This design was run with modified .lib files in place of the original ASAP7 PDK's. Gate delays, capacitances and power were changed (see the excerpt below), so these are not the results of the original ASAP7. The PDK's .lef, .gds and wire RC files are unchanged.

**src/rtl/d16_pkg.sv**
```systemverilog
// d16_pkg -- constants shared by the d16 ALU and its writeback stage.
//
// Contents:
//   ALU opcodes     ALU_NOP .. ALU_EQ (3 bits)
//   condition codes COND_AL .. COND_NV (3 bits)
//   flag indices    FLAG_N/O/Z/C into the 4-bit status register {n,o,z,c}
//   op_sets_flags() true for the arithmetic/shift ops that write the status register
package d16_pkg;

  localparam logic [2:0] ALU_NOP = 3'b000;
  localparam logic [2:0] ALU_ADD = 3'b001;
  localparam logic [2:0] ALU_SUB = 3'b010;
  localparam logic [2:0] ALU_SHL = 3'b011;
  localparam logic [2:0] ALU_SHR = 3'b100;
  localparam logic [2:0] ALU_OR  = 3'b101;
  localparam logic [2:0] ALU_AND = 3'b110;
  localparam logic [2:0] ALU_EQ  = 3'b111;

  localparam logic [2:0] COND_AL = 3'b000;
  localparam logic [2:0] COND_Z  = 3'b001;
  localparam logic [2:0] COND_NZ = 3'b010;
  localparam logic [2:0] COND_C  = 3'b011;
  localparam logic [2:0] COND_NC = 3'b100;
  localparam logic [2:0] COND_N  = 3'b101;
  localparam logic [2:0] COND_O  = 3'b110;
  localparam logic [2:0] COND_NV = 3'b111;

  localparam int FLAG_N = 3;
  localparam int FLAG_O = 2;
  localparam int FLAG_Z = 1;
  localparam int FLAG_C = 0;

  // Only add, sub, shl and shr produce meaningful flags; logic ops and NOP
  // must leave the status register alone.
  function automatic logic op_sets_flags(input logic [2:0] op);
    return (op == ALU_ADD) || (op == ALU_SUB) || (op == ALU_SHL) || (op == ALU_SHR);
  endfunction

endpackage

```
**src/rtl/d16_alu_wb_if.sv**
```systemverilog
// d16_alu_wb_if -- bus between the d16 ALU, the writeback stage and the
// register-file write port.
//
// ALU side:       in_valid, in_ready, ctrl_alu, s, n, o, z, c, wr_en, rd
// Writeback side: wb_valid, wb_ready, wb_addr, wb_data
// Modports:       master = environment (ALU + register file), slave = writeback stage
interface d16_alu_wb_if #(parameter int REG_AW = 3);

  logic              in_valid;
  logic              in_ready;
  logic [2:0]        ctrl_alu;
  logic [15:0]       s;
  logic              n;
  logic              o;
  logic              z;
  logic              c;
  logic              wr_en;
  logic [REG_AW-1:0] rd;

  logic              wb_valid;
  logic              wb_ready;
  logic [REG_AW-1:0] wb_addr;
  logic [15:0]       wb_data;

  modport master (
    output in_valid, ctrl_alu, s, n, o, z, c, wr_en, rd, wb_ready,
    input  in_ready, wb_valid, wb_addr, wb_data
  );

  modport slave (
    input  in_valid, ctrl_alu, s, n, o, z, c, wr_en, rd, wb_ready,
    output in_ready, wb_valid, wb_addr, wb_data
  );

endinterface

```
**src/rtl/d16_skid_buf.sv**
```systemverilog
// d16_skid_buf -- writeback queue between the ALU and the register file.
//
// Build option: D16_WB_SKID_EN
//   defined   -> two-entry skid buffer, registered space (no wb_ready -> in_ready path)
//   undefined -> single entry, space = ~pop_valid | pop_ready (combinational)
//
// Ports:
//   clk, rst_n            clock, asynchronous active-low reset
//   push, push_data       enqueue an entry (caller guarantees space)
//   space                 an entry may be pushed this cycle
//   pop_valid, pop_ready  head entry handshake, pop_data is the head entry
module d16_skid_buf #(parameter int W = 19) (
  input  logic         clk,
  input  logic         rst_n,
  input  logic         push,
  input  logic [W-1:0] push_data,
  output logic         space,
  input  logic         pop_ready,
  output logic         pop_valid,
  output logic [W-1:0] pop_data
);

`ifdef D16_WB_SKID_EN

  logic [1:0]   count;
  logic [1:0]   count_next;
  logic [W-1:0] head;
  logic [W-1:0] tail;
  logic         ready_q;
  logic         pop;

  assign pop       = (count != 2'd0) && pop_ready;
  assign pop_valid = (count != 2'd0);
  assign pop_data  = head;
  assign space     = ready_q;

  always_comb begin
    count_next = count;
    case ({push, pop})
      2'b10:   count_next = count + 2'd1;
      2'b01:   count_next = count - 2'd1;
      default: count_next = count;
    endcase
  end

  // head is always the oldest entry; tail only holds data while two are
  // queued. ready_q looks at the post-update occupancy so upstream sees
  // a registered ready.
  always_ff @(posedge clk or negedge rst_n) begin
    if (!rst_n) begin
      count   <= 2'd0;
      head    <= '0;
      tail    <= '0;
      ready_q <= 1'b1;
    end else begin
      count   <= count_next;
      ready_q <= (count_next < 2'd2);
      if (pop) begin
        if (count == 2'd2) begin
          head <= tail;
          if (push) tail <= push_data;
        end else if (push) begin
          head <= push_data;
        end
      end else if (push) begin
        if (count == 2'd0) head <= push_data;
        else               tail <= push_data;
      end
    end
  end

`else

  logic         valid_q;
  logic [W-1:0] data_q;

  assign pop_valid = valid_q;
  assign pop_data  = data_q;
  // A draining entry frees its slot in the same cycle.
  assign space     = ~valid_q | pop_ready;

  always_ff @(posedge clk or negedge rst_n) begin
    if (!rst_n) begin
      valid_q <= 1'b0;
      data_q  <= '0;
    end else if (push) begin
      valid_q <= 1'b1;
      data_q  <= push_data;
    end else if (valid_q && pop_ready) begin
      valid_q <= 1'b0;
    end
  end

`endif

endmodule

```
**src/rtl/d16_alu_wb.sv**
```systemverilog
// d16_alu_wb -- writeback stage behind the d16 ALU.
//
// Captures the ALU result and flags on accept, keeps the architectural
// status register, queues register-file writes and evaluates branch
// conditions against the status register.
//
// Build option: D16_WB_SKID_EN (see d16_skid_buf) selects queue depth 2.
//
// Ports:
//   sys_clk, sys_rst_n  clock, asynchronous active-low reset
//   bus                 d16_alu_wb_if.slave: ALU handshake + register-file write port
//   flags               status register {n,o,z,c}
//   cond, cond_true     branch condition code and its evaluation on flags
module d16_alu_wb
  import d16_pkg::*;
#(
  parameter int REG_AW = 3
) (
  input  logic             sys_clk,
  input  logic             sys_rst_n,
  d16_alu_wb_if.slave      bus,
  output logic [3:0]       flags,
  input  logic [2:0]       cond,
  output logic             cond_true
);

  logic               space;
  logic               accept;
  logic               push;
  logic [REG_AW+15:0] head;

  assign accept       = bus.in_valid & space;
  assign push         = accept & bus.wr_en;
  assign bus.in_ready = space;
  assign bus.wb_addr  = head[REG_AW+15:16];
  assign bus.wb_data  = head[15:0];

  d16_skid_buf #(.W(REG_AW + 16)) u_queue (
    .clk       (sys_clk),
    .rst_n     (sys_rst_n),
    .push      (push),
    .push_data ({bus.rd, bus.s}),
    .space     (space),
    .pop_ready (bus.wb_ready),
    .pop_valid (bus.wb_valid),
    .pop_data  (head)
  );

  // Flags follow program order: they update when the op is accepted, not
  // when its result drains, and ops with wr_en=0 still update them.
  always_ff @(posedge sys_clk or negedge sys_rst_n) begin
    if (!sys_rst_n) begin
      flags <= 4'b0000;
    end else if (accept && op_sets_flags(bus.ctrl_alu)) begin
      flags <= {bus.n, bus.o, bus.z, bus.c};
    end
  end

  // Evaluated on the registered flags only, so an update accepted this
  // cycle is not visible until the next one.
  always_comb begin
    cond_true = 1'b0;
    case (cond)
      COND_AL: cond_true = 1'b1;
      COND_Z:  cond_true = flags[FLAG_Z];
      COND_NZ: cond_true = ~flags[FLAG_Z];
      COND_C:  cond_true = flags[FLAG_C];
      COND_NC: cond_true = ~flags[FLAG_C];
      COND_N:  cond_true = flags[FLAG_N];
      COND_O:  cond_true = flags[FLAG_O];
      COND_NV: cond_true = 1'b0;
      default: cond_true = 1'b0;
    endcase
  end

endmodule

```
**src/flat_wrapper.sv**
```systemverilog
// flat-port wrapper written by rule: the top's interface ports become plain ports
module d16_alu_wb_flat import d16_pkg::*;
#(
  parameter int REG_AW = 3
)
  (sys_clk, sys_rst_n, flags, cond, cond_true, bus_in_valid, bus_ctrl_alu, bus_s, bus_n, bus_o, bus_z, bus_c, bus_wr_en, bus_rd, bus_wb_ready, bus_in_ready, bus_wb_valid, bus_wb_addr, bus_wb_data);
  d16_alu_wb_if #(.REG_AW(REG_AW)) bus_i ();
  input  logic sys_clk;
  input  logic sys_rst_n;
  output logic [3:0] flags;
  input  logic [2:0] cond;
  output logic cond_true;
  input wire logic [$bits(bus_i.in_valid)-1:0] bus_in_valid;
  input wire logic [$bits(bus_i.ctrl_alu)-1:0] bus_ctrl_alu;
  input wire logic [$bits(bus_i.s)-1:0] bus_s;
  input wire logic [$bits(bus_i.n)-1:0] bus_n;
  input wire logic [$bits(bus_i.o)-1:0] bus_o;
  input wire logic [$bits(bus_i.z)-1:0] bus_z;
  input wire logic [$bits(bus_i.c)-1:0] bus_c;
  input wire logic [$bits(bus_i.wr_en)-1:0] bus_wr_en;
  input wire logic [$bits(bus_i.rd)-1:0] bus_rd;
  input wire logic [$bits(bus_i.wb_ready)-1:0] bus_wb_ready;
  output wire logic [$bits(bus_i.in_ready)-1:0] bus_in_ready;
  output wire logic [$bits(bus_i.wb_valid)-1:0] bus_wb_valid;
  output wire logic [$bits(bus_i.wb_addr)-1:0] bus_wb_addr;
  output wire logic [$bits(bus_i.wb_data)-1:0] bus_wb_data;
  assign bus_i.in_valid = bus_in_valid;
  assign bus_i.ctrl_alu = bus_ctrl_alu;
  assign bus_i.s = bus_s;
  assign bus_i.n = bus_n;
  assign bus_i.o = bus_o;
  assign bus_i.z = bus_z;
  assign bus_i.c = bus_c;
  assign bus_i.wr_en = bus_wr_en;
  assign bus_i.rd = bus_rd;
  assign bus_i.wb_ready = bus_wb_ready;
  assign bus_in_ready = bus_i.in_ready;
  assign bus_wb_valid = bus_i.wb_valid;
  assign bus_wb_addr = bus_i.wb_addr;
  assign bus_wb_data = bus_i.wb_data;
  d16_alu_wb #(.REG_AW(REG_AW)) u_core (.sys_clk(sys_clk), .sys_rst_n(sys_rst_n), .bus(bus_i), .flags(flags), .cond(cond), .cond_true(cond_true));
endmodule
```
**config.mk**
```make
export PLATFORM = asap7
export DESIGN_NAME = d16_alu_wb_flat
export DESIGN_NICKNAME = d
export VERILOG_FILES = /design/src/rtl/d16_pkg.sv /design/src/rtl/d16_alu_wb_if.sv /design/src/rtl/d16_skid_buf.sv /design/src/rtl/d16_alu_wb.sv /design/src/flat_wrapper.sv
export SDC_FILE = /design/constraint.sdc
export NUM_CORES = 1
export LEC_CHECK = 0
export BC_NLDM_LIB_FILES = /design/modified/asap7sc7p5t_AO_RVT_FF_nldm_211120.lib /design/modified/asap7sc7p5t_INVBUF_RVT_FF_nldm_220122.lib /design/modified/asap7sc7p5t_OA_RVT_FF_nldm_211120.lib /design/modified/asap7sc7p5t_SIMPLE_RVT_FF_nldm_211120.lib /design/modified/asap7sc7p5t_SEQ_RVT_FF_nldm_220123.lib
export BUFFER_PORTS_ARGS = -buffer_cell BUFx2_ASAP7_75t_R
export CAP_MARGIN = 15
export CORE_ASPECT_RATIO = 1.2
export CORE_MARGIN = 2.5
export CORE_UTILIZATION = 48
export CORNER = BC
export CTS_CLUSTER_SIZE = 20
export DETAILED_ROUTE_END_ITERATION = 12
export GPL_TIMING_DRIVEN = 1
export PLACE_DENSITY = 0.81
export SETUP_SLACK_MARGIN = 50.0
export SYNTH_ARGS = -nofsm -noshare
export SYNTH_HDL_FRONTEND = slang
export SYNTH_SLANG_ARGS = --single-unit
```
**constraint.sdc**
```tcl
# times in ps, capacitances in fF
create_clock -name sys_clk -period 150 [get_ports sys_clk]
set_input_delay 15 -clock sys_clk [delete_from_list [all_inputs] [get_ports sys_clk]]
set_output_delay 15 -clock sys_clk [all_outputs]
set_load 1 [all_outputs]
```
**asap7_excerpts/config.mk**
```make
# From asap7/config.mk (excerpt)
# A value set with ?= is a default, which the design's own settings replace.
export DONT_USE_CELLS          = *x1p*_ASAP7* *xp*_ASAP7*
export DONT_USE_CELLS          += SDF* ICG*
export IO_PLACER_H             ?= M4
export IO_PLACER_V             ?= M5
export MIN_ROUTING_LAYER       ?= M2
export MIN_CLK_ROUTING_LAYER   ?= M4
export MAX_ROUTING_LAYER       ?= M7
```
**asap7_excerpts/tech.lef**
```lef
# From asap7/lef/asap7_tech_1x_201209.lef (excerpt)
LAYER M1
  TYPE ROUTING ;
  DIRECTION VERTICAL ;
  PITCH 0.036 ;
  WIDTH 0.018 ;
END M1
LAYER M2
  TYPE ROUTING ;
  DIRECTION HORIZONTAL ;
  WIDTH 0.018 ;
  PITCH 0.045 0.036 ;
END M2
LAYER M3
  TYPE ROUTING ;
  DIRECTION VERTICAL ;
  PITCH 0.036 ;
  WIDTH 0.018 ;
END M3
LAYER M4
  TYPE ROUTING ;
  DIRECTION HORIZONTAL ;
  PITCH 0.048 ;
  WIDTH 0.024 ;
END M4
LAYER M5
  TYPE ROUTING ;
  DIRECTION VERTICAL ;
  PITCH 0.048 ;
  WIDTH 0.024 ;
END M5
LAYER M6
  TYPE ROUTING ;
  DIRECTION HORIZONTAL ;
  PITCH 0.064 ;
  WIDTH 0.032 ;
END M6
LAYER M7
  TYPE ROUTING ;
  DIRECTION VERTICAL ;
  PITCH 0.064 ;
  WIDTH 0.032 ;
  TYPE ROUTING ;
  DIRECTION VERTICAL ;
END M7
# From asap7/lef/asap7sc7p5t_28_R_1x_220121a.lef (excerpt)
SITE asap7sc7p5t
  CLASS CORE ;
  SIZE 0.054 BY 0.270 ;
END asap7sc7p5t
```
**asap7_excerpts/setRC.tcl**
```tcl
# From asap7/setRC.tcl (excerpt)
# kohm/um and fF/um, for estimates until the routed wires are extracted.
set_layer_rc -layer M2 -resistance 4.62311E-02 -capacitance 1.84542E-01
set_layer_rc -layer M3 -resistance 3.63251E-02 -capacitance 1.53955E-01
set_layer_rc -layer M4 -resistance 2.03083E-02 -capacitance 1.89434E-01
set_layer_rc -layer M5 -resistance 1.93005E-02 -capacitance 1.71593E-01
set_layer_rc -layer M6 -resistance 1.18619E-02 -capacitance 1.76146E-01
set_layer_rc -layer M7 -resistance 1.25311E-02 -capacitance 1.47030E-01
set_wire_rc -signal -resistance 3.23151E-02 -capacitance 1.73323E-01
set_wire_rc -clock -resistance 5.13971E-02 -capacitance 1.44549E-01
```
**asap7_excerpts/modified/cells.lib**
```liberty
/* Modified .lib (not the original ASAP7 values) */
/* Excerpt of the modified library that the flow read. Cells: for some kinds of gate, the type with
   the most total area after synthesis. Some cells of the worst setup path after layout are
   included. Delay tables are given for some arcs of that path, cut to the rows and columns near its
   slews and loads. Of an arc's conditions, only those that set its delay on the path are kept.
   Further tables are examples, with their first few index points only. All files have the units and
   conditions of the first. Other cells, attributes and tables are omitted. */
/* /design/modified/asap7sc7p5t_AO_RVT_FF_nldm_211120.lib (modified) */
library (asap7sc7p5t_AO_RVT_FF_nldm_211120) {
  delay_model : table_lookup;
  capacitive_load_unit (1,ff);
  leakage_power_unit : "1pW";
  time_unit : "1ps";
  voltage_unit : "1V";
  nom_voltage : 0.77;
  lu_table_template (delay_template_7x7_x1) {
    variable_1 : input_net_transition;
    variable_2 : total_output_net_capacitance;
  }
  power_lut_template (power_template_7x7_x1) {
    variable_1 : input_transition_time;
    variable_2 : total_output_net_capacitance;
  }
  cell (AO21x1_ASAP7_75t_R) {
    area : 0.08748;
    leakage_power () {
      value : 65.6121;
    }
    pin (Y) {
      direction : output;
      function : "(A1 * A2) + (B)";
      timing () {
        related_pin : "A2";
        timing_sense : positive_unate;
        timing_type : combinational;
        cell_fall (delay_template_7x7_x1) {
          index_1 ("5, 10");
          index_2 ("0.72, 1.44");
          values ( \
            "9.05874, 10.513", \
            "9.97952, 11.4283" \
          );
        }
      }
      timing () {
        related_pin : "B";
        timing_sense : positive_unate;
        timing_type : combinational;
        when : "(!A1 * A2)";
        cell_fall (delay_template_7x7_x1) {
          index_1 ("5, 10, 20");
          index_2 ("0.72, 1.44");
          values ( \
            "10.0406, 11.5032", \
            "10.7875, 12.2512", \
            "12.1868, 13.6651" \
          );
        }
      }
      internal_power () {
        related_pin : "B";
        when : "(!A1 * !A2)";
        rise_power (power_template_7x7_x1) {
          index_1 ("5, 10, 20");
          index_2 ("0.72, 1.44");
          values ( \
            "0.0697553, 0.0730369", \
            "0.0664059, 0.0691062", \
            "0.0644448, 0.0668926" \
          );
        }
      }
    }
    pin (A1) {
      direction : input;
      capacitance : 0.78741;
      rise_capacitance : 0.78741;
      fall_capacitance : 0.776728;
    }
    pin (A2) {
      direction : input;
      capacitance : 0.8054;
      rise_capacitance : 0.8054;
      fall_capacitance : 0.805181;
    }
    pin (B) {
      direction : input;
      capacitance : 0.805768;
      rise_capacitance : 0.796059;
      fall_capacitance : 0.805768;
    }
  }
}
/* /design/modified/asap7sc7p5t_INVBUF_RVT_FF_nldm_220122.lib (modified) */
library (asap7sc7p5t_INVBUF_RVT_FF_nldm_211120) {
  lu_table_template (delay_template_7x7_x1) {
    variable_1 : input_net_transition;
    variable_2 : total_output_net_capacitance;
  }
  cell (BUFx12f_ASAP7_75t_R) {
    area : 0.26244;
    leakage_power () {
      value : 480.111;
    }
    pin (Y) {
      direction : output;
      function : "A";
    }
    pin (A) {
      direction : input;
      capacitance : 2.75786;
      rise_capacitance : 2.75786;
      fall_capacitance : 2.75272;
    }
  }
  cell (BUFx3_ASAP7_75t_R) {
    area : 0.08748;
    pin (Y) {
      direction : output;
      function : "A";
      timing () {
        related_pin : "A";
        timing_sense : positive_unate;
        timing_type : combinational;
        cell_fall (delay_template_7x7_x1) {
          index_1 ("5, 10, 20");
          index_2 ("1.44, 2.88");
          values ( \
            "9.98375, 11.3043", \
            "11.3071, 12.6287", \
            "13.8363, 15.1547" \
          );
        }
      }
    }
    pin (A) {
      direction : input;
      capacitance : 0.735124;
      rise_capacitance : 0.734968;
      fall_capacitance : 0.735124;
    }
  }
  cell (INVx1_ASAP7_75t_R) {
    area : 0.04374;
    leakage_power () {
      value : 31.9639;
    }
    pin (Y) {
      direction : output;
      function : "!A";
      timing () {
        related_pin : "A";
        timing_sense : negative_unate;
        timing_type : combinational;
        cell_rise (delay_template_7x7_x1) {
          index_1 ("5, 10");
          index_2 ("0.72, 1.44");
          values ( \
            "2.93439, 4.05016", \
            "3.76945, 5.00027" \
          );
        }
      }
    }
    pin (A) {
      direction : input;
      capacitance : 0.991388;
      rise_capacitance : 0.991333;
      fall_capacitance : 0.991388;
    }
  }
}
/* /design/modified/asap7sc7p5t_OA_RVT_FF_nldm_211120.lib (modified) */
library (asap7sc7p5t_OA_RVT_FF_nldm_211120) {
  lu_table_template (delay_template_7x7_x1) {
    variable_1 : input_net_transition;
    variable_2 : total_output_net_capacitance;
  }
  cell (OAI21x1_ASAP7_75t_R) {
    area : 0.11664;
    leakage_power () {
      value : 65.9337;
    }
    pin (Y) {
      direction : output;
      function : "(!A1 * !A2) + (!B)";
      timing () {
        related_pin : "A1";
        timing_sense : negative_unate;
        timing_type : combinational;
        cell_rise (delay_template_7x7_x1) {
          index_1 ("5, 10");
          index_2 ("0.72, 1.44, 2.88");
          values ( \
            "5.71808, 7.15503, 9.93525", \
            "6.84714, 8.26155, 11.0503" \
          );
        }
      }
    }
    pin (A1) {
      direction : input;
      capacitance : 1.22682;
      rise_capacitance : 1.22682;
      fall_capacitance : 1.21267;
    }
    pin (A2) {
      direction : input;
      capacitance : 1.06813;
      rise_capacitance : 1.06683;
      fall_capacitance : 1.06813;
    }
    pin (B) {
      direction : input;
      capacitance : 1.3651;
      rise_capacitance : 1.36449;
      fall_capacitance : 1.3651;
    }
  }
}
/* /design/modified/asap7sc7p5t_SIMPLE_RVT_FF_nldm_211120.lib (modified) */
library (asap7sc7p5t_SIMPLE_RVT_FF_nldm_250407) {
  lu_table_template (delay_template_7x7) {
    variable_1 : input_net_transition;
    variable_2 : total_output_net_capacitance;
  }
  power_lut_template (power_template_7x7) {
    variable_1 : input_transition_time;
    variable_2 : total_output_net_capacitance;
  }
  cell (AND2x2_ASAP7_75t_R) {
    area : 0.08748;
    pin (Y) {
      direction : output;
      function : "(A * B)";
      timing () {
        related_pin : "B";
        timing_sense : positive_unate;
        timing_type : combinational;
        cell_fall (delay_template_7x7) {
          index_1 ("20, 40");
          index_2 ("1.44, 2.88");
          values ( \
            "17.8311, 19.9478", \
            "22.4006, 24.6512" \
          );
        }
      }
    }
    pin (A) {
      direction : input;
      capacitance : 0.616424;
      rise_capacitance : 0.616424;
      fall_capacitance : 0.604117;
    }
    pin (B) {
      direction : input;
      capacitance : 0.628942;
      rise_capacitance : 0.627992;
      fall_capacitance : 0.628942;
    }
  }
  cell (AND4x1_ASAP7_75t_R) {
    area : 0.10206;
    cell_leakage_power : 33.467;
    leakage_power () {
      value : 33.467;
    }
    pin (Y) {
      direction : output;
      function : "(A * B * C * D)";
    }
    pin (A) {
      direction : input;
      capacitance : 0.716773;
      rise_capacitance : 0.715463;
      fall_capacitance : 0.716773;
    }
    pin (B) {
      direction : input;
      capacitance : 0.669106;
      rise_capacitance : 0.669106;
      fall_capacitance : 0.657614;
    }
    pin (C) {
      direction : input;
      capacitance : 0.667201;
      rise_capacitance : 0.667201;
      fall_capacitance : 0.654689;
    }
    pin (D) {
      direction : input;
      capacitance : 0.686761;
      rise_capacitance : 0.686761;
      fall_capacitance : 0.673454;
    }
  }
  cell (NAND2x1_ASAP7_75t_R) {
    area : 0.08748;
    cell_leakage_power : 72.2926;
    leakage_power () {
      value : 72.2926;
    }
    pin (Y) {
      direction : output;
      function : "(!A) + (!B)";
      timing () {
        related_pin : "A";
        timing_sense : negative_unate;
        timing_type : combinational;
        cell_rise (delay_template_7x7) {
          index_1 ("5, 10");
          index_2 ("0.72, 1.44");
          values ( \
            "8.14269, 10.2451", \
            "9.86368, 11.9786" \
          );
        }
      }
    }
    pin (A) {
      direction : input;
      capacitance : 1.2732;
      rise_capacitance : 1.2732;
      fall_capacitance : 1.23347;
    }
    pin (B) {
      direction : input;
      capacitance : 1.27505;
      rise_capacitance : 1.27315;
      fall_capacitance : 1.27505;
    }
  }
  cell (NOR2x1_ASAP7_75t_R) {
    area : 0.08748;
    cell_leakage_power : 43.5793;
    leakage_power () {
      value : 43.5793;
    }
    pin (Y) {
      direction : output;
      function : "(!A * !B)";
      timing () {
        related_pin : "A";
        timing_sense : negative_unate;
        timing_type : combinational;
        cell_rise (delay_template_7x7) {
          index_1 ("5, 10, 20");
          index_2 ("0.72, 1.44, 2.88");
          values ( \
            "6.38392, 8.16131, 11.6376", \
            "7.53061, 9.36473, 12.8585", \
            "9.00791, 11.1947, 15.0768" \
          );
        }
      }
      internal_power () {
        related_pin : "B";
        rise_power (power_template_7x7) {
          index_1 ("5, 10, 20");
          index_2 ("0.72, 1.44, 2.88");
          values ( \
            "0.536155, 0.548545, 0.558511", \
            "0.522379, 0.532654, 0.546196", \
            "0.519944, 0.525158, 0.533794" \
          );
        }
      }
    }
    pin (A) {
      direction : input;
      capacitance : 1.18749;
      rise_capacitance : 1.1475;
      fall_capacitance : 1.18749;
    }
    pin (B) {
      direction : input;
      capacitance : 1.20357;
      rise_capacitance : 1.20357;
      fall_capacitance : 1.20143;
    }
  }
  cell (OR2x6_ASAP7_75t_R) {
    area : 0.17496;
    cell_leakage_power : 222.819;
    leakage_power () {
      value : 222.819;
    }
    pin (Y) {
      direction : output;
      function : "(A) + (B)";
      timing () {
        related_pin : "A";
        timing_sense : positive_unate;
        timing_type : combinational;
        cell_rise (delay_template_7x7) {
          index_1 ("5, 10");
          index_2 ("2.88, 5.76");
          values ( \
            "9.43578, 10.6401", \
            "10.4258, 11.6274" \
          );
        }
      }
    }
    pin (A) {
      direction : input;
      capacitance : 1.43572;
      rise_capacitance : 1.43572;
      fall_capacitance : 1.43454;
    }
    pin (B) {
      direction : input;
      capacitance : 1.42959;
      rise_capacitance : 1.39755;
      fall_capacitance : 1.42959;
    }
  }
  cell (TIEHIx1_ASAP7_75t_R) {
    area : 0.04374;
    cell_leakage_power : 0.925385;
    leakage_power () {
      value : 0.925385;
    }
    pin (H) {
      direction : output;
      function : "1";
    }
  }
}
/* /design/modified/asap7sc7p5t_SEQ_RVT_FF_nldm_220123.lib (modified) */
library (asap7sc7p5t_SEQ_RVT_FF_nldm_220123) {
  lu_table_template (delay_template_7x7) {
    variable_1 : input_net_transition;
    variable_2 : total_output_net_capacitance;
  }
  power_lut_template (passive_power_template_7x1) {
    variable_1 : input_transition_time;
  }
  cell (DFFASRHQNx1_ASAP7_75t_R) {
    area : 0.37908;
    leakage_power () {
      value : 148.723;
    }
    pin (QN) {
      direction : output;
      function : "IQN";
      timing () {
        related_pin : "CLK";
        timing_sense : non_unate;
        timing_type : rising_edge;
        cell_fall (delay_template_7x7) {
          index_1 ("20, 40, 80");
          index_2 ("2.88, 5.76, 11.52");
          values ( \
            "35.2584, 41.9037, 52.6211", \
            "38.1133, 44.764, 55.488", \
            "41.9165, 48.5641, 59.2996" \
          );
        }
      }
    }
    pin (CLK) {
      direction : input;
      capacitance : 0.719507;
      rise_capacitance : 0.719507;
      fall_capacitance : 0.71923;
      internal_power () {
        when : "(!D * !RESETN * !SETN * !QN)";
        rise_power (passive_power_template_7x1) {
          index_1 ("5, 10");
          values ( \
            "0.22746, 0.224169" \
          );
        }
      }
    }
    pin (D) {
      direction : input;
      capacitance : 0.891503;
      rise_capacitance : 0.891503;
      fall_capacitance : 0.887331;
    }
    pin (RESETN) {
      direction : input;
      capacitance : 1.14816;
      rise_capacitance : 1.14816;
      fall_capacitance : 1.14443;
    }
    pin (SETN) {
      direction : input;
      capacitance : 1.66518;
      rise_capacitance : 1.66182;
      fall_capacitance : 1.66518;
    }
    ff (IQN,IQNN) {
      clear : "!SETN";
      clocked_on : "CLK";
      next_state : "!D";
      preset : "!RESETN";
    }
  }
}
```
# results with the modified .lib
# After elaboration in Yosys (flattened, before gate mapping)
# Index checks and enable logic that the tools add are counted.
[totals]
register_bits = 24
latch_bits = 0
mem_bits_rw = 0
mem_bits_ro = 0
input_bits = 34
word_cells = 30
memories = 0
[classes]
addsub = 0
mul = 0
n_div = 0
order_cmp = 0
eq_ne = 11
n_shift = 0
mux = 3
bitwise = 6
n_reduce_logical = 7
[op_table]
columns = ["op", "n"]
rows = [
  ["$eq 3x3->1 const B", 5],
  ["$eq 3x2->1 const B", 4],
  ["$pmux 1 s8", 1],
  ["$eq 3x1->1 const B", 2],
  ["$logic_not 3->1", 1],
  ["$logic_or 1x1->1", 3],
  ["$not 1->1", 3],
  ["$and 1x1->1", 2],
  ["$logic_and 1x1->1", 2],
  ["$mux 1", 2],
  ["$reduce_bool 2->1", 1],
  ["$or 1x1->1", 1],
]

# Depth between registers and ports, before layout
[logic_depth]
ltp_word = 5
mapped_depth = 5
ltp_nobuf = 4

# Cells and area by module
# Synthesis repeated with hierarchy kept, for this count alone.
[hier_totals]
cells_unflattened = 118
area_unflattened_um2 = 17.146
[modules_own_cells]
columns = ["module", "instances", "cells_each", "area_per_inst_um2", "seq_area_each_um2"]
rows = [
  ["d16_skid_buf", 1, 86, 13.209, 7.582],
  ["d16_alu_wb", 1, 32, 3.937, 1.516],
]

# Worst setup path before layout
# OpenSTA, ideal clock, no wires.
[synth_timing]
path_kind = "register to register"
startpoint = "register u_core.u_queue.valid_q, in the netlist u_core.u_queue.pop_valid"
endpoint = "register u_core.u_queue.data_q[14], in the netlist u_core.u_queue.pop_data[14]"
setup_ps = 10.0
t_arrival_ps = 97.6
t_required_ps = 140.0
setup_slack_ps = 42.4
stages_incl_launch_ff = 6
path_buffers = 2
period_less_slack_ps = 107.6
path_cell_list = "DFFASRHQNx1 > OR2x6 > AND3x4 > BUFx12f > BUFx12f > AO21x2"
[synth_between]
elab_chain_cells = 4
[synth_lines]
columns = ["item", "line", "text"]
rows = [
  ["from (decl)", "d16_skid_buf.sv:74", "logic valid_q;"],
  ["from (signal assigned)", "d16_skid_buf.sv:84", "valid_q <= 1'b0;"],
  ["from (signal assigned)", "d16_skid_buf.sv:87", "valid_q <= 1'b1;"],
  ["from (signal assigned)", "d16_skid_buf.sv:90", "valid_q <= 1'b0;"],
  ["$not 1->1", "d16_skid_buf.sv:80", "assign space = ~valid_q | pop_ready;"],
  ["$or 1x1->1", "d16_skid_buf.sv:80", ""],
  ["named net bus_in_ready", "flat_wrapper.sv:23", "output wire logic [$bits(bus_i.in_ready)-1:0] bus_in_ready;"],
  ["$and 1x1->1", "d16_alu_wb.sv:32", "assign accept = bus.in_valid & space;"],
  ["$and 1x1->1", "d16_alu_wb.sv:33", "assign push = accept & bus.wr_en;"],
  ["to (signal assigned)", "d16_skid_buf.sv:88", "data_q <= push_data;"],
  ["to (decl)", "d16_skid_buf.sv:75", "logic [W-1:0] data_q;"],
]
# The timed path passes the listed nets, and every way through them passes these cells.
# A chain may end at the register's enable or synchronous reset.

# Worst setup path in the final report
[layout_timing]
startpoint = "register u_core.flags[1]"
endpoint = "output cond_true"
[layout_between]
elab_chain_cells = 2
[layout_lines]
columns = ["item", "line", "text"]
rows = [
  ["from (decl)", "d16_alu_wb.sv:22", "output logic [3:0] flags,"],
  ["from (signal assigned)", "d16_alu_wb.sv:55", "flags <= {bus.n, bus.o, bus.z, bus.c};"],
  ["$not 1->1", "d16_alu_wb.sv:66", "COND_NZ: cond_true = ~flags[FLAG_Z];"],
  ["$pmux 1 s8 *", "d16_alu_wb.sv:63", "case (cond)"],
  ["to (decl)", "flat_wrapper.sv:12", "output logic cond_true;"],
]
# Mark *: on every way between the ends. The rest lies on a longest branch, timed or not.

# Cells and area after synthesis, for the excerpt's cell types
[synth_cell_usage]
columns = ["cell_type", "n", "area_um2"]
rows = [
  ["DFFASRHQNx1", 24, 9.098],
  ["AO21x1", 23, 2.012],
  ["NOR2x1", 21, 1.837],
  ["INVx1", 28, 1.225],
  ["BUFx12f", 2, 0.525],
  ["OAI21x1", 3, 0.350],
  ["AND4x1", 3, 0.306],
  ["NAND2x1", 3, 0.262],
  ["OR2x6", 1, 0.175],
  ["AND2x2", 1, 0.087],
  ["BUFx3", 1, 0.087],
  ["TIEHIx1", 1, 0.044],
  ["other types (7)", 9, 0.991],
  ["all cells", 120, 17.000],
]

# Slew, load and delay along the final worst setup path
# With extracted wires. A load is pins plus wire; the timer also models wire resistance, so a delay can differ from the table's value at that load.
[layout_launch]
path_kind = "register to output"
launch_clk_at_ps = 33.1
[layout_path_arcs]
columns = ["cell_type", "arc", "edge_in_out", "input_wire_delay_ps", "in_slew_ps", "fanout", "load_fF", "arc_delay_ps"]
rows = [
  ["DFFASRHQNx1", "CLK -> QN", "rise -> fall", 0.0, 31.0, 5, 4.89, 41.2],
  ["AND2x2", "B -> Y", "fall -> fall", 0.3, 26.8, 1, 0.87, 18.5],
  ["AO21x1", "B -> Y", "fall -> fall", 0.1, 5.9, 1, 1.01, 10.7],
  ["AO21x1", "A2 -> Y", "fall -> fall", 0.1, 5.8, 1, 0.90, 9.5],
  ["AO21x1", "A2 -> Y", "fall -> fall", 0.1, 5.4, 1, 0.79, 9.2],
  ["BUFx3", "A -> Y", "fall -> fall", 0.1, 5.0, 1, 1.28, 9.8],
]
[layout_capture]
t_arrival_ps = 132.8
t_required_ps = 135.0
setup_slack_ps = 2.2

# results with the modified .lib
==> metrics.md <==
| Metric | Value |
|---|---|
| Final Core Density | 92.2% |
| Post-route ant nets | 0 |
| Crit start category | flip-flop |
| M2 WL | 175 um |
| Ranking of synthesized cells by area | DFFASRHQNx1 (54%), AO21x1 (12%), NOR2x1 (11%) |
| Final setup fails | 0 |
| Routed vias | 1,691 |
| Post-synthesis cell type count | 19 |
| Total track usage | around 4.9% |
| CTS Root Cell | BUFx2 |
| Mapped Area | 17.0 sq um |
| Clock Latency Late Sink | 33 ps |
| Hold path cells | 3 |
| Most frequent cells in the layout | BUFx2 (86), BUFx3 (32), INVx1 (26) |
| Worst reg2reg path depth | 5 |
| Critical Path End Type | output port |
| Hold EP | u_core.u_queue.pop_data[9] |
| Initial Utilization | 51.2% |
| Critical-path maximum fanout | 5 |
| Commonest non-fill, non-tap cell in the layout | BUFx2 |
| Worst-margin pin slew | 93.4 ps |
| # DRC | 0 |
| Slowest-stage cell, CP | DFFASRHQNx1 |
| Max Cap Violations | 0 |
| Slew margin rel. | a little over two thirds |
| IO buf count | 59 |
| Min-delay src | bus_s[9] |
| N_diodes | 0 |
| Area leader, netlist | DFFASRHQNx1 |
| Failing checks | hold timing |
| CP Cell Sequence | AND2x2 > AO21x1 > AO21x1 > AO21x1 > BUFx3 |
| Synth Instances | 120 |
| Register area share after synthesis | 53.5% |
| Largest net degree at the start of global routing | 25 |
| Tot Pwr | 0.000665 W |
| Vias in the first global route | 1,529 |
| Number of buffers and inverters on the critical path | 1 |
| Row count | 23 |
| Layout cell share with drive strength beyond 1 | 60.0% |
| Total grt overflow | 0 |
| Die H | approximately 12 um |
| Syn_area_per_cell | 0.142 sq um |
| Status | finished with violations |
| Top delay family on crit path | flip-flops |
| Number of synthesized register bits | 24 |
| Required time of the critical path | between 100 and 150 ps |
| Clock buffer depth | 2 |
| Area grow syn2layout | 80.0% |
| Synth warn | 1 |
| Die area | ~120 sq um |
| Final Hold Viols | 1 |
| Clk pwr share | 17.7% |
| CTS tree | done |
| Non-filler instance count after layout | 311 |
| Max VDD drop | 15.4 mV |
| CTS H-tree lvls | 1 |
| DRT Pass-1 Iters | 2 |
| Post-Place Cells | 245 |
| IO Pins | 60 |
| DR WL M3 | 318 um |
| Min Hold Slack | -0.313 ps |
| Fin crit period | 148 ps |
| PwrDens | 21,700 nW/um^2 |
| Sw Ratio | 44.5% |
| Clk pin slew, worst setup/hold paths | 31 ps |
| Period Utilization, post-route | 98.5% |
| FF-to-FF End | u_core.u_queue.pop_data[8] |
| Combinational power share | 51.1% |
| Die X | 10.4 um |
| Fin nets | 301 |
| DP Area | 23.2 sq um |
| Slack of the worst reg-to-reg path | 33 ps |
| Total wire length | ~630 um |
| First-pass GRT wire length | 770 um |
| Slew Limit Fails | 0 |
| P_int | 0.000369 W |
| FMAX | 6770 MHz |
| Clock tree sinks | 24 |
| Final non-filler cell area | ~30 sq um |
| WL per Instance | 2.02 um |
| CP max stage delay | 41 ps |
| Vias/cell | 5.44 |
| Unrepaired setup endpoints after global routing | yes |
| Most used cell, CP | AO21x1 |
| R2r startpoint | u_core.u_queue.pop_valid |
| Kind of critical path | reg2out |
| M4 wire length | ~89 um |
| Crit path DAT | 133 ps |
| Pleak | approximately 14 nW |
| Worst Hold Class | in2reg |
| Placed wire-length estimate | 385 um |
| Clock skew | 3.16 ps |
| Routability cong. | 0.530 |
| Synth top area share | 53.5% |
| Sequential share of power | 31.1% |
| TritonCTS Buffers | 3 |
| Net switching power | 0.000296 W |
| Core Box Area | ~33 sq um |
| Iteration-0 DRC Markers | 28 |
==> how the worst max path moves through the flow <==
| stage | start | end | depth (start not counted) |
|---|---|---|---|
| floorplan | u_core.u_queue.pop_valid | u_core.u_queue.pop_data[14] | 5 |
| global placement | u_core.u_queue.pop_valid | u_core.flags[0] | 4 |
| detailed placement | u_core.u_queue.pop_valid | u_core.flags[0] | 4 |
| CTS | u_core.flags[1] | cond_true | 5 |
| global route | u_core.flags[1] | cond_true | 5 |
| finish | u_core.flags[1] | cond_true | 5 |
==> worst register-to-register path: cells and delay by family, from the launching register on <==
| kind | cells | stage delay (ps) |
|---|---|---|
| AND/OR/NAND/NOR | 3 | 44 |
| flip-flops | 1 | 35 |
| buffers and inverters | 1 | 18 |
| AO/OA/AOI/OAI | 1 | 9 |
==> cell type report <==
| cell class | count | area [sq um] |
|---|---|---|
| inverter | 28 | 1.25 |
| tap | 46 | 1.34 |
| fill | 94 | 2.60 |
| multi-input combinational | 62 | 7.16 |
| sequential | 24 | 9.10 |
| timing repair buffer | 124 | 10.5 |
| tie | 24 | 1.05 |
| clock buffer | 3 | 0.219 |
==> per-layer routing <==
| metal | GRT usage (%) | up-vias | part of all wire, % |
|---|---|---|---|
| M4 | 4.21 | 37 | 14 |
| M5 | 2.62 | 0 | 7.0 |
| M3 | 9.66 | 150 | 51 |
| M1 | - | 631 | - |
| M2 | 7.94 | 873 | 28 |
| M6 | 0 | 0 | 0 |
| M7 | 0 | - | 0 |
==> sequential cells by signal (all words and copies together), names as in the netlist <==
name	count
u_core.flags	4
u_core.u_queue.pop_data	19
u_core.u_queue.pop_valid	1
==> cells by family (layout without fill, tap and decap cells) <==
family,after synthesis,after routing,synth area share [%]
other cells,1,24,0.257
compound gates,29,29,15.7
buf+inv,33,155,12.1
flops,24,24,53.5
simple gates,33,33,18.4
==> power groups by stage <==
stage | clock network, W | logic, W | registers [W]
floorplan | 0 | 0.000119 | 0.000209
global placement | 0 | 0.000195 | 0.000213
detailed placement | 0 | 0.000199 | 0.000214
CTS | 0.000114 | 0.000264 | 0.000222
global route | 0.000127 | 0.000355 | 0.000209
finish | 0.000118 | 0.000340 | 0.000207
==> metrics by stage <==
| stage | worst slack, ps | hold WS [ps] | setup TNS (ps) |
|---|---|---|---|
| floorplan | 44.2 | 3.34 | 0 |
| global placement | 31.3 | 26.2 | 0 |
| detailed placement | 29.0 | 26.2 | 0 |
| CTS | 5.21 | 0.208 | 0 |
| global route | -1.60 | -2.18 | -1.60 |
| finish | 2.22 | -0.313 | 0 |
==> what timing repair did <==
item	CTS	global route
gates resized for setup	34	10
gates cloned	3	0
hold buffers	25	8
endpoints found under the setup margin	30	50
pin swaps	2	4
setup buffers	10	17
endpoints found under the hold margin	30	8
==> Yosys cell counts <==
cell type	number
INVx1	28
DFFASRHQNx1	24
AO21x1	23
NOR2x1	21
AND4x1	3
NAND2x1	3
OAI21x1	3
AO21x2	2
BUFx12f	2
OR3x1	2
AND2x2	1
AND3x1	1
AND3x4	1
BUFx2	1
BUFx3	1
BUFx6f	1
OA21x2	1
OR2x6	1
TIEHIx1	1
No activity file was read; power rests on OpenSTA's default activity.
